==> config.mk <==
export PLATFORM = asap7
export DESIGN_NAME = issue_scheduler
export DESIGN_NICKNAME = d
export VERILOG_FILES = /design/src/rtl/issue_scheduler.sv
export SDC_FILE = /design/constraint.sdc
export NUM_CORES = 1
export LEC_CHECK = 0
export ABC_CLOCK_PERIOD_IN_PS = 330
export BUFFER_PORTS_ARGS = -buffer_cell BUFx4_ASAP7_75t_R
export CELL_PAD_IN_SITES_DETAIL_PLACEMENT = 1
export CELL_PAD_IN_SITES_GLOBAL_PLACEMENT = 1
export CORE_MARGIN = 0.75
export CORE_UTILIZATION = 41
export CORNER = BC
export CTS_CLUSTER_SIZE = 24
export DETAILED_ROUTE_END_ITERATION = 12
export PLACE_DENSITY_LB_ADDON = 0.1
export SLEW_MARGIN = 10
export SYNTH_ARGS = -nofsm -noshare
export SYNTH_HDL_FRONTEND = slang
export SYNTH_SLANG_ARGS = --single-unit
export TNS_END_PERCENT = 50
==> constraint.sdc <==
# times in ps, capacitances in fF
create_clock -name clk -period 330 [get_ports clk]
set_input_delay 16.5 -clock clk [delete_from_list [all_inputs] [get_ports clk]]
set_output_delay 16.5 -clock clk [all_outputs]
set_load 3 [all_outputs]
==> src/rtl/issue_scheduler.sv <==
// In-order single-issue controller: scoreboard hazard checks, unit availability,
// flush drain of the dispatch queue and saturating stall counters.
package issue_scheduler_pkg;
  localparam int REG_W = 5;
  typedef struct packed {
    logic [7:0]       op;
    logic [REG_W-1:0] rs1;
    logic [REG_W-1:0] rs2;
    logic [REG_W-1:0] rd;
    logic             rd_wen;
    logic [1:0]       fu_sel;
  } decoded_instr_t;
endpackage

module issue_scheduler
  import issue_scheduler_pkg::*;
#(
  parameter int NUM_REGS = 32,
  parameter int MUL_LAT  = 3
) (
  input  logic                        clk,
  input  logic                        rst_n,
  input  logic                        q_empty,
  input  decoded_instr_t              q_instr,
  output logic                        q_r_en,
  input  logic                        flush,
  input  logic                        lsu_ready,
  input  logic                        wb0_valid,
  input  logic [$clog2(NUM_REGS)-1:0] wb0_rd,
  input  logic                        wb1_valid,
  input  logic [$clog2(NUM_REGS)-1:0] wb1_rd,
  output logic                        issue_valid,
  output decoded_instr_t              issue_instr,
  output logic [1:0]                  issue_fu,
  output logic [15:0]                 stall_raw_cnt,
  output logic [15:0]                 stall_fu_cnt
);
  localparam int RW  = $clog2(NUM_REGS);
  localparam int MCW = (MUL_LAT < 2) ? 1 : $clog2(MUL_LAT + 1);

  localparam logic [1:0] FU_ALU = 2'd0;
  localparam logic [1:0] FU_MUL = 2'd1;
  localparam logic [1:0] FU_LSU = 2'd2;

  typedef enum logic {ST_RUN = 1'b0, ST_FLUSH = 1'b1} state_t;

  state_t              state_r;
  logic [NUM_REGS-1:0] busy_r;
  logic [MCW-1:0]      mul_cnt_r;

  logic [NUM_REGS-1:0] clr_mask_s;
  logic [NUM_REGS-1:0] set_mask_s;
  logic [NUM_REGS-1:0] busy_eff_s;
  logic                src_ready_s;
  logic                dst_ready_s;
  logic                unit_ready_s;
  logic                run_s;
  logic                can_issue_s;
  logic                stall_s;

  // Issue decision; writebacks in flight this cycle already count as not busy.
  always_comb begin
    clr_mask_s = '0;
    set_mask_s = '0;
    for (int i = 0; i < NUM_REGS; i++) begin
      clr_mask_s[i] = (wb0_valid && (wb0_rd == RW'(i))) || (wb1_valid && (wb1_rd == RW'(i)));
    end
    busy_eff_s  = busy_r & ~clr_mask_s;
    src_ready_s = ~busy_eff_s[q_instr.rs1] & ~busy_eff_s[q_instr.rs2];
    dst_ready_s = ~q_instr.rd_wen | ~busy_eff_s[q_instr.rd];
    case (q_instr.fu_sel)
      FU_ALU:  unit_ready_s = 1'b1;
      FU_MUL:  unit_ready_s = (mul_cnt_r == '0);
      FU_LSU:  unit_ready_s = lsu_ready;
      default: unit_ready_s = 1'b0;
    endcase
    run_s       = (state_r == ST_RUN);
    can_issue_s = run_s & ~flush & ~q_empty & src_ready_s & dst_ready_s & unit_ready_s;
    stall_s     = run_s & ~flush & ~q_empty & ~can_issue_s;
    q_r_en      = run_s ? can_issue_s : ~q_empty;
    for (int i = 1; i < NUM_REGS; i++) begin
      set_mask_s[i] = can_issue_s && q_instr.rd_wen && (q_instr.rd == RW'(i));
    end
  end

  // FSM, scoreboard, MUL occupancy, issue register and stall counters.
  always_ff @(posedge clk) begin
    if (!rst_n) begin
      state_r       <= ST_RUN;
      busy_r        <= '0;
      mul_cnt_r     <= '0;
      issue_valid   <= 1'b0;
      issue_instr   <= '0;
      issue_fu      <= 2'd0;
      stall_raw_cnt <= 16'd0;
      stall_fu_cnt  <= 16'd0;
    end else begin
      case (state_r)
        ST_RUN:   state_r <= flush ? ST_FLUSH : ST_RUN;
        ST_FLUSH: state_r <= (!flush && q_empty) ? ST_RUN : ST_FLUSH;
        default:  state_r <= ST_RUN;
      endcase

      // A set for the issuing rd overrides a same-cycle writeback clear.
      busy_r <= busy_eff_s | set_mask_s;

      if (can_issue_s && (q_instr.fu_sel == FU_MUL)) begin
        mul_cnt_r <= MCW'(MUL_LAT);
      end else if (mul_cnt_r != '0) begin
        mul_cnt_r <= mul_cnt_r - MCW'(1);
      end else begin
        mul_cnt_r <= mul_cnt_r;
      end

      issue_valid <= can_issue_s;
      if (can_issue_s) begin
        issue_instr <= q_instr;
        issue_fu    <= q_instr.fu_sel;
      end else begin
        issue_instr <= issue_instr;
        issue_fu    <= issue_fu;
      end

      if (stall_s && !(src_ready_s && dst_ready_s)) begin
        if (stall_raw_cnt != 16'hFFFF) stall_raw_cnt <= stall_raw_cnt + 16'd1;
        else stall_raw_cnt <= stall_raw_cnt;
      end else if (stall_s && !unit_ready_s) begin
        if (stall_fu_cnt != 16'hFFFF) stall_fu_cnt <= stall_fu_cnt + 16'd1;
        else stall_fu_cnt <= stall_fu_cnt;
      end else begin
        stall_raw_cnt <= stall_raw_cnt;
        stall_fu_cnt  <= stall_fu_cnt;
      end
    end
  end
endmodule

==> flow_metrics.tcl, run 1 <==
set metrics [dict create \
    root_buffer "BUFx4" \
    use_m4_pct 3.00 \
    yosysWarnings 1 \
    synth_top_area_share_pct 30.6 \
    synth_cell_types 42 \
    power_w 0.000987 \
    cp_slowest_stage_delay_ps 47 \
    max_cap_violations 0 \
    die_width_um 16.3 \
    die_area_um2 265 \
    globalplace.congestion 0.646 \
    synthArstFlopShare_pct 0 \
    seqPwrFrac_pct 44.6 \
    yosysMostFrequentCell "INVx1" \
    cp.arrival_ps 366 \
    yosys-top-cells-count "INVx1, DFFHQNx1, OA211x2" \
    p_sw_share_pct 29.7 \
    ys.flop_type "DFFHQNx1" \
    ios 105 \
    grt_pass1_vias 7390 \
    cts_max_level 3 \
    drive_gt1_share_pct 37.2 \
    power_density_mw_per_mm2 9230 \
    vdd_ir_drop_max_mv 3.81 \
    cp_top_family "simple AND/OR/NAND/NOR gates" \
    start_util_pct 41.7 \
    rrSetupSlack_ps 14 \
    leakage_nw 69.3 \
    ant_nets 0 \
    worst_path_max_delay_cell "DFFHQNx1" \
    drc 0 \
    cts_tree "done" \
    grt.busiest_layer "M2" \
    dp.cells 930 \
    fin_setup_tns_ps 0 \
    relSlewSlack_pct 48.3 \
    wl_m3_um 1280 \
    fill_cells 1486 \
    internal-power_w 0.000694 \
    end_kind "flop" \
    final_nets 914 \
    clock_latency_ps 51 \
    clockBufferDepth 2 \
    syn_area_per_cell_um2 0.121 \
    finalMaxSlewViolations 0 \
    vias 8205 \
    fmax_ghz 3.17 \
    fp.dieH_um 16.3 \
    via_per_inst 8.34 \
    grt_max_degree 109 \
    use_m2_pct 29.7 \
    place_area_um2 102 \
    postLayoutCellArea_um2 107 \
    instances_no_fill 984 \
    syn-num-nets 781 \
    wl_m2_um 1100 \
    p_switching_w 0.000293 \
    synth-seq-cells 94 \
    setup_viol 0 \
    power_frac_clock_pct 32.3 \
    syn_inst 738 \
    totalWireLength_um 2720 \
    core_area_um2 215 \
    post-route-util_pct 49.8 \
    tightestPinTransition_ps 165 \
    clk_pin_slew_ps 22 \
    grt_setup_unrepaired "false" \
    cp-start-kind "flop" \
    cp_max_fo 9 \
    wl_m4_um 268 \
    path_class "reg2reg" \
    crit_chain "OR4x1 > OR3x1 > OR4x1 > OR3x1 > OR5x1 > NOR2x1 > BUFx6f > OR5x1 > OAI21x1 > OA211x2" \
    status "finished, final reports clean" \
    seq_area_frac_synth_pct 30.6 \
    areaGrowthSynthToFinish_pct 19.4 \
    syn_area_um2 89.6 \
    port_buffers 104 \
    firstDrtPassIters 4 \
    seqCellArea_um2 27.4 \
    cts_buffers 9 \
    synth.top_cells.by_area "DFFHQNx1, OA211x2, INVx1" \
    grt_pass1_wl_um 4070 \
    cts_sinks 94 \
    fin_skew_ps 4.32 \
    fp-row-count 54 \
    drt_iter0_drc 249 \
    hold_violations 0 \
    diodes 0 \
    comb_power_share_pct 23.1 \
    overflow 0 \
    path_buf_inv 1 \
    post-route-period-util_pct 95.7 \
    grt_use_total_pct 12.2 \
    synth_top_area_cell "DFFHQNx1" \
    multi_input_area_um2 53.0 \
    cp.required_ps 380 \
    hpwl_um 2000 \
    hold_path_class "in2reg" \
    wl_per_cell_um 2.76 \
    m3_usage_pct 23.8 \
    fin_crit_ps 316 \
]
==> kinds of logic (layout without fill, tap and decap cells) <==
group / Yosys count / after routing / share of synthesized area (%)
buffers and inverters: 163 / 300 / 10.5
AND/OR/NAND/NOR: 256 / 257 / 28.1
AO/OA/AOI/OAI: 225 / 225 / 30.8
flip-flops: 94 / 94 / 30.6
==> path summary, 6_finish.rpt <==
path                    startpoint               end  depth (start not counted)
setup / recovery  stall_raw_cnt[3]  stall_raw_cnt[8]                         10
hold / removal          q_instr[1]       issue_fu[1]                          3
setup reg to reg  stall_raw_cnt[3]  stall_raw_cnt[8]                         10
hold reg to reg    stall_fu_cnt[7]   stall_fu_cnt[7]                          1
==> flip-flops by register name, indices dropped and copies added (netlist names) <==
name,flops
busy_r,32
issue_instr,24
stall_fu_cnt,16
stall_raw_cnt,16
issue_fu,2
mul_cnt_r,2
issue_valid,1
state_r,1
==> through the flow <==
step / hold WS, ps / setup WS (ps)
5_1_grt: 0.596 / 5.83
3_5_place_dp: 41.3 / 2.80
2_1_floorplan: 22.1 / 11.6
6_report: 2.79 / 14.3
3_3_place_gp: 41.2 / 5.21
4_1_cts: 0.0494 / 1.79
==> power by group through the flow <==
stage	Sequential (W)	Clock [W]	Combinational (W)
global route	0.000440	0.000334	0.000236
detailed placement	0.000458	0	0.000211
finish	0.000440	0.000319	0.000228
global placement	0.000457	0	0.000209
floorplan	0.000458	0	0.000161
CTS	0.000440	0.000322	0.000217
==> layer usage <==
metal  part of all wire, %  vias to the layer above
M7                       0                        -
M6                       0                        0
M5                     2.8                        0
M4                     9.9                       79
M3                      47                      554
M2                      40                     4541
M1                       -                     3031
==> cell usage in the layout, fill, tap and decap left out, types with 4 or more instances in the layout <==
cell,instances
BUFx4,113
INVx1,108
DFFHQNx1,94
OA211x2,51
AO21x1,44
AND2x2,43
AND3x1,42
AO32x1,36
BUFx2,36
OR3x1,33
BUFx3,30
NOR2x1,28
AND4x1,24
OR4x1,23
AO221x1,23
OAI21x1,17
OR5x1,14
NAND2x1,13
OA21x2,11
AND5x1,11
AOI22x1,9
AOI221x1,7
AO22x1,6
OR2x2,6
AOI211x1,6
NOR3x1,5
INVx2,4
AO222x2,4
BUFx6f,4
==> final cells by class <==
cell class	count	share of cell area, %
clock buffers	14	1.84
clock inverters	2	0.204
inverters	112	4.63
multi-input cells	482	49.5
flip-flops and latches	94	25.6
well taps	108	2.94
repair buffers	172	15.2
==> timing repair <==
item | in CTS | in global routing
setup buffers | 0 | 4
gates resized for setup | 2 | 1
endpoints found under the hold margin | 25 | 5
gates cloned | 0 | 1
pin swaps | 0 | 1
hold buffers | 29 | 5
setup endpoints to repair | 1 | 1
==> worst reg2reg max path, stage delays in order (launching register included) <==
cell and delay [ps]:
DFFHQNx1 47, OR4x1 35, OR3x1 30, OR4x1 34, OR3x1 29, OR5x1 41, NOR2x1 23, BUFx6f 21
OR5x1 23, OAI21x1 8, OA211x2 26
No activity file was read; power rests on OpenSTA's default activity.
==> run 2: changes to the inputs <==
Settings changed: CORE_ASPECT_RATIO set to 0.8.
==> run 2 against run 1 <==
Effect of this change:
- sequential power barely moved
- first-iteration DRC count fell by 6.0%
- sequential cell count did not move
- maximum frequency fell by 1.2%
- combinational power rose by 2%
- global-route usage rose by 0.65 points
- design area rose by 1.2%
- highest routed layer is now M6
- cell count rose by 0.20%
- hold slack improved by 0.28 ps
- routed wire length rose by 3.9%
- register-to-register slack got worse by 3 ps
- setup slack got worse by 4.0 ps
==> flow_metrics.tcl, run 2 (synthesis results as in run 1) <==
set metrics [dict create \
    leakage_nw 70.6 \
    reg_top3 "busy_r: 32 flops, issue_instr: 24 flops" \
    fin_skew_ps 5.64 \
    use_m2_pct 31.2 \
    die_width_um 18.0 \
    fp-row-count 48 \
    finalMaxSlewViolations 0 \
    wl_m3_um 1280 \
    die_area_um2 265 \
    ios 105 \
    wl_m2_um 1050 \
    largest_reg_flops 32 \
    hold_path_class "in2reg" \
    max_cap_violations 0 \
    dp.cells 930 \
    internal-power_w 0.000661 \
    grt_pass1_wl_um 4290 \
    ant_nets 0 \
    grt.busiest_layer "M2" \
    cts_buffers 9 \
    clk_pin_slew_ps 25 \
    power_frac_clock_pct 31.4 \
    fp.dieH_um 14.7 \
    globalplace.congestion 0.667 \
    timing.rr.end "stall_fu_cnt[2]" \
    drt_iter0_drc 234 \
    crit_chain "AO221x2 > OR2x2 > OA211x2 > OR4x1 > OA21x2 > OA211x2 > AND2x6 > AO21x1 > BUFx4" \
    grt_max_degree 109 \
    hold_violations 0 \
    setup_viol 0 \
    vdd_ir_drop_max_mv 6.68 \
    grt_pass1_vias 7838 \
    cts_max_level 3 \
    use_m4_pct 4.53 \
    power_w 0.000982 \
    p_sw_share_pct 32.7 \
    reg2reg_depth 10 \
    seqPwrFrac_pct 44.8 \
    layout_common_cells "BUFx4, INVx1, DFFHQNx1" \
    reg2reg_from "stall_fu_cnt[4]" \
    rrSetupSlack_ps 12 \
    hpwl_um 2090 \
    firstDrtPassIters 4 \
    final_nets 928 \
    p_switching_w 0.000321 \
    postLayoutCellArea_um2 108 \
    power_density_mw_per_mm2 9070 \
    totalWireLength_um 2820 \
    port_buffers 104 \
    end_kind "output pin" \
    m3_usage_pct 24.7 \
    fmax_ghz 3.13 \
    cts_tree "done" \
    cp.arrival_ps 303 \
    hold_start "q_instr[7]" \
    min_to "issue_instr[7]" \
    overflow 0 \
    areaGrowthSynthToFinish_pct 20.8 \
    instances_no_fill 986 \
    final_common_cell "BUFx4" \
    cp_slowest_stage_delay_ps 38 \
    relSlewSlack_pct 40.1 \
    fin_crit_ps 320 \
    drc 0 \
    diodes 0 \
    start_util_pct 42.0 \
    holdPathStages 3 \
    cp-start-kind "flop" \
    largest-register "busy_r" \
    core_area_um2 213 \
    place_area_um2 103 \
    cts_sinks 94 \
    grt_use_total_pct 12.9 \
    clock_latency_ps 52 \
    worst_path_max_delay_cell "DFFHQNx1" \
    status "finished, final reports clean" \
    vias 8366 \
    root_buffer "BUFx4" \
    comb_power_share_pct 23.8 \
    grt_setup_unrepaired "false" \
    path_class "reg2out" \
    tightestPinTransition_ps 192 \
    cp_max_fo 12 \
    path_buf_inv 1 \
    cp_top_family "compound AO/OA/AOI/OAI gates" \
    fill_cells 1522 \
    via_per_inst 8.48 \
    drive_gt1_share_pct 38.1 \
    cp.required_ps 314 \
    path_common_cell "OA211x2" \
    post-route-period-util_pct 96.9 \
    fin_setup_tns_ps 0 \
    wl_m4_um 421 \
    clockBufferDepth 2 \
    wl_per_cell_um 2.86 \
]
run 2: cell types whose count changed in the layout (fill, tap and decap cells not counted), sizes merged:
| cell | change |
|---|---|
| BUF | +10 |
| CKINVDC | +3 |
| INV | +1 |
run 2: final cells by class:
| cell class | count | area, µm² | share of cell area, % |
|---|---|---|---|
| clock buffer | 10 | 1.36 | 1.25 |
| sequential | 94 | 27.4 | 25.3 |
| clock inverter | 6 | 1.28 | 1.19 |
| inverter | 112 | 4.96 | 4.58 |
| tap | 96 | 2.80 | 2.59 |
| timing repair buffer | 186 | 17.5 | 16.2 |
| multi-input combinational | 482 | 52.9 | 48.9 |
run 2: layer usage:
| metal | vias to the layer above | share of wire [%] |
|---|---|---|
| M1 | 3059 | - |
| M2 | 4515 | 37 |
| M3 | 700 | 45 |
| M4 | 90 | 15 |
| M5 | 2 | 2.4 |
| M6 | 0 | 0.071 |
| M7 | - | 0 |
run 2: power groups by stage:
stage | Combinational, W | Clock (W) | Sequential, W
5_1_grt | 0.000241 | 0.000324 | 0.000440
3_3_place_gp | 0.000214 | 0 | 0.000457
6_report | 0.000233 | 0.000308 | 0.000440
3_5_place_dp | 0.000216 | 0 | 0.000458
2_1_floorplan | 0.000161 | 0 | 0.000458
4_1_cts | 0.000232 | 0.000312 | 0.000440
run 2: what timing repair did:
item                                   4_1_cts  5_1_grt
pin swaps                                    2        0
hold buffers                                34        2
gates cloned                                 1        0
setup endpoints to repair                    1        1
endpoints found under the hold margin       25        2
gates resized for setup                      2        0
setup buffers                                3        1
run 2: through the flow:
step | hold WS, ps | utilization, % | setup WS, ps
CTS | 0.232 | 50.7 | 0.736
global route | 1.02 | 50.7 | 2.45
detailed placement | 41.3 | 48.0 | 4.14
global placement | 41.2 | 48.0 | 7.34
floorplan | 22.1 | - | 11.6
finish | 3.07 | 50.7 | 10.3
run 2: how the worst max path moves through the flow:
stage                         start                to  cells after the start
finish                   busy_r[28]            q_r_en                      9
CTS                      busy_r[27]            q_r_en                     11
floorplan           stall_fu_cnt[3]   stall_fu_cnt[8]                     10
global route        stall_fu_cnt[4]   stall_fu_cnt[2]                     10
detailed placement        wb1_rd[3]  stall_raw_cnt[4]                     12
global placement          wb1_rd[3]  stall_raw_cnt[5]                     12
run 2: worst min-delay path, stage by stage:
cell and delay (ps):
BUFx2 11, BUFx4 19, OA211x2 22
==> run 3: changes to the inputs <==
Settings changed: GPL_ROUTABILITY_DRIVEN set to 1, RECOVER_POWER set to 50, SETUP_SLACK_MARGIN set to 15.0.
==> run 3 against run 2 <==
Effect of this change:
- register-to-register slack lost 2 ps
- sequential cell count stayed put
- total power increased by 3.1%
- sequential power is essentially flat
- die area did not move
- cell count up 0.20%
- count of clock-buffer cells in the layout grew 3
- critical path depth rose by 2
- maximum frequency decreased by 0.24%
- hold slack improved by 0.35 ps
- largest cell class unchanged
- highest routed layer is now M5
==> flow_metrics.tcl, run 3 (synthesis results as in run 1) <==
set metrics [dict create \
    status "finished, final reports clean" \
    clock_latency_ps 53 \
    timing.rr.end "issue_instr[25]" \
    place_area_um2 102 \
    setup_viol 0 \
    power_frac_clock_pct 33.5 \
    diodes 0 \
    dp_slack_ps 0.620 \
    p_sw_share_pct 30.3 \
    power_density_mw_per_mm2 9370 \
    worst_path_max_delay_cell "DFFHQNx1" \
    cts_buffers 9 \
    fin_skew_ps 6.11 \
    wl_m3_um 1280 \
    clk_pin_slew_ps 27 \
    instances_no_fill 988 \
    root_buffer "BUFx4" \
    port_buffers 104 \
    leakage_nw 70.4 \
    tightestPinTransition_ps 274 \
    seqPwrFrac_pct 43.5 \
    final_common_cell "BUFx4" \
    cp-endpoint "issue_instr[25]" \
    hpwl_um 2080 \
    reg_top3 "busy_r: 32 flops, issue_instr: 24 flops" \
    cp_slowest_stage_delay_ps 45 \
    grt_pass1_vias 7693 \
    reg2reg_from "busy_r[16]" \
    fp-row-count 48 \
    largest_reg_flops 32 \
    whs_ps 3.42 \
    path_buf_inv 2 \
    post-route-period-util_pct 97.1 \
    max_cap_violations 0 \
    firstDrtPassIters 4 \
    drc 0 \
    grt_use_total_pct 12.4 \
    dp.cells 928 \
    overflow 0 \
    ios 105 \
    postLayoutCellArea_um2 108 \
    final_nets 930 \
    startpoint "busy_r[16]" \
    relSlewSlack_pct 14.2 \
    fin_setup_tns_ps 0 \
    areaGrowthSynthToFinish_pct 20.5 \
    fp.dieH_um 14.7 \
    cp.arrival_ps 370 \
    finalMaxSlewViolations 0 \
    vdd_ir_drop_max_mv 4.97 \
    fin_crit_ps 320 \
    layout_common_cells "BUFx4, INVx1, DFFHQNx1" \
    grt_max_degree 109 \
    crit_cells 11 \
    die_area_um2 265 \
    internal-power_w 0.000705 \
    clockBufferDepth 2 \
    hold_path_class "in2reg" \
    wl_m2_um 1100 \
    cts_max_level 3 \
    start_util_pct 42.0 \
    drive_gt1_share_pct 38.2 \
    comb_power_share_pct 23.0 \
    finalWorstSetupSlack_ps 9.53 \
    cp.required_ps 380 \
    p_switching_w 0.000307 \
    grt_pass1_wl_um 4150 \
    cts_sinks 94 \
    grt_setup_unrepaired "true" \
    ant_nets 0 \
    fmax_ghz 3.12 \
    cts_tree "done" \
    cp_top_family "compound AO/OA/AOI/OAI gates" \
    via_per_inst 8.66 \
    wl_m4_um 353 \
    globalplace.congestion 0.639 \
    core_area_um2 213 \
    fill_cells 1513 \
    path_class "reg2reg" \
    hold_violations 0 \
    wl_per_cell_um 2.84 \
    cp_max_fo 15 \
    drt_iter0_drc 211 \
    largest-register "busy_r" \
    rrSetupSlack_ps 10 \
    totalWireLength_um 2800 \
    die_width_um 18.0 \
    cp-start-kind "flop" \
    end_kind "flop" \
    reg2reg_depth 11 \
    vias 8561 \
    crit_chain "AO31x2 > OR4x1 > AND5x1 > OR4x1 > OA21x2 > OA211x2 > AND2x2 > BUFx2 > BUFx2 > AO21x1 > OA211x2" \
]
-- run 3: cell types whose count changed in the layout (fill, tap and decap cells not counted), moves of 2 or more --
| cell | before | now |
|---|---|---|
| BUFx4 | 113 | 111 |
| BUFx4f | 0 | 3 |
| BUFx3 | 42 | 35 |
| BUFx2 | 36 | 47 |
-- run 3: how the worst min path moves through the flow --
stage	start	end	slack (ps)	cells after the start
after detailed placement	flush	state_r	42	2
after global placement	flush	state_r	41	2
after floorplan	flush	state_r	22	1
after global routing	q_instr[7]	issue_instr[7]	2	3
final	q_instr[7]	issue_instr[7]	3	3
after CTS	q_instr[13]	issue_instr[13]	0.04	2
-- run 3: metal layers --
layer / vias up / GRT usage, % / part of all wire, %
M1: 3062 / - / -
M2: 4679 / 30.5 / 39
M3: 733 / 23.6 / 46
M4: 87 / 4.12 / 13
M5: 0 / 2.38 / 2.6
M6: 0 / 0 / 0
M7: - / 0 / 0
-- run 3: power by group through the flow --
stage | clock, W | combinational, W | sequential, W
after floorplan | 0 | 0.000161 | 0.000458
final | 0.000339 | 0.000233 | 0.000440
after global placement | 0 | 0.000214 | 0.000457
after detailed placement | 0 | 0.000217 | 0.000458
after global routing | 0.000351 | 0.000240 | 0.000440
after CTS | 0.000340 | 0.000231 | 0.000440
-- run 3: tightest hold or removal path: stages --
cell and delay (ps):
BUFx2 10, BUFx4 19, OA211x2 22
-- run 3: cell type report --
type | count | area [µm²] | share of cell area (%)
Sequential cell | 94 | 27.4 | 25.4
Tap cell | 96 | 2.80 | 2.59
Timing Repair Buffer | 189 | 17.7 | 16.4
Clock inverter | 3 | 0.321 | 0.297
Inverter | 112 | 4.96 | 4.59
Multi-Input combinational cell | 481 | 52.7 | 48.8
Clock buffer | 13 | 2.03 | 1.88
-- run 3: per-stage QoR --
step | power [W] | utilization [%]
2_1_floorplan | 0.000618 | -
3_3_place_gp | 0.000672 | 48.0
6_report | 0.00101 | 50.6
3_5_place_dp | 0.000674 | 48.0
4_1_cts | 0.00101 | 50.3
5_1_grt | 0.00103 | 50.6
-- run 3: timing repair --
item | in CTS | in global routing
hold endpoints to repair | 24 | 8
setup buffers | 5 | 3
hold buffers | 28 | 8
setup endpoints to repair | 1 | 8
pin swaps | 6 | 4
gates resized for setup | 3 | 1
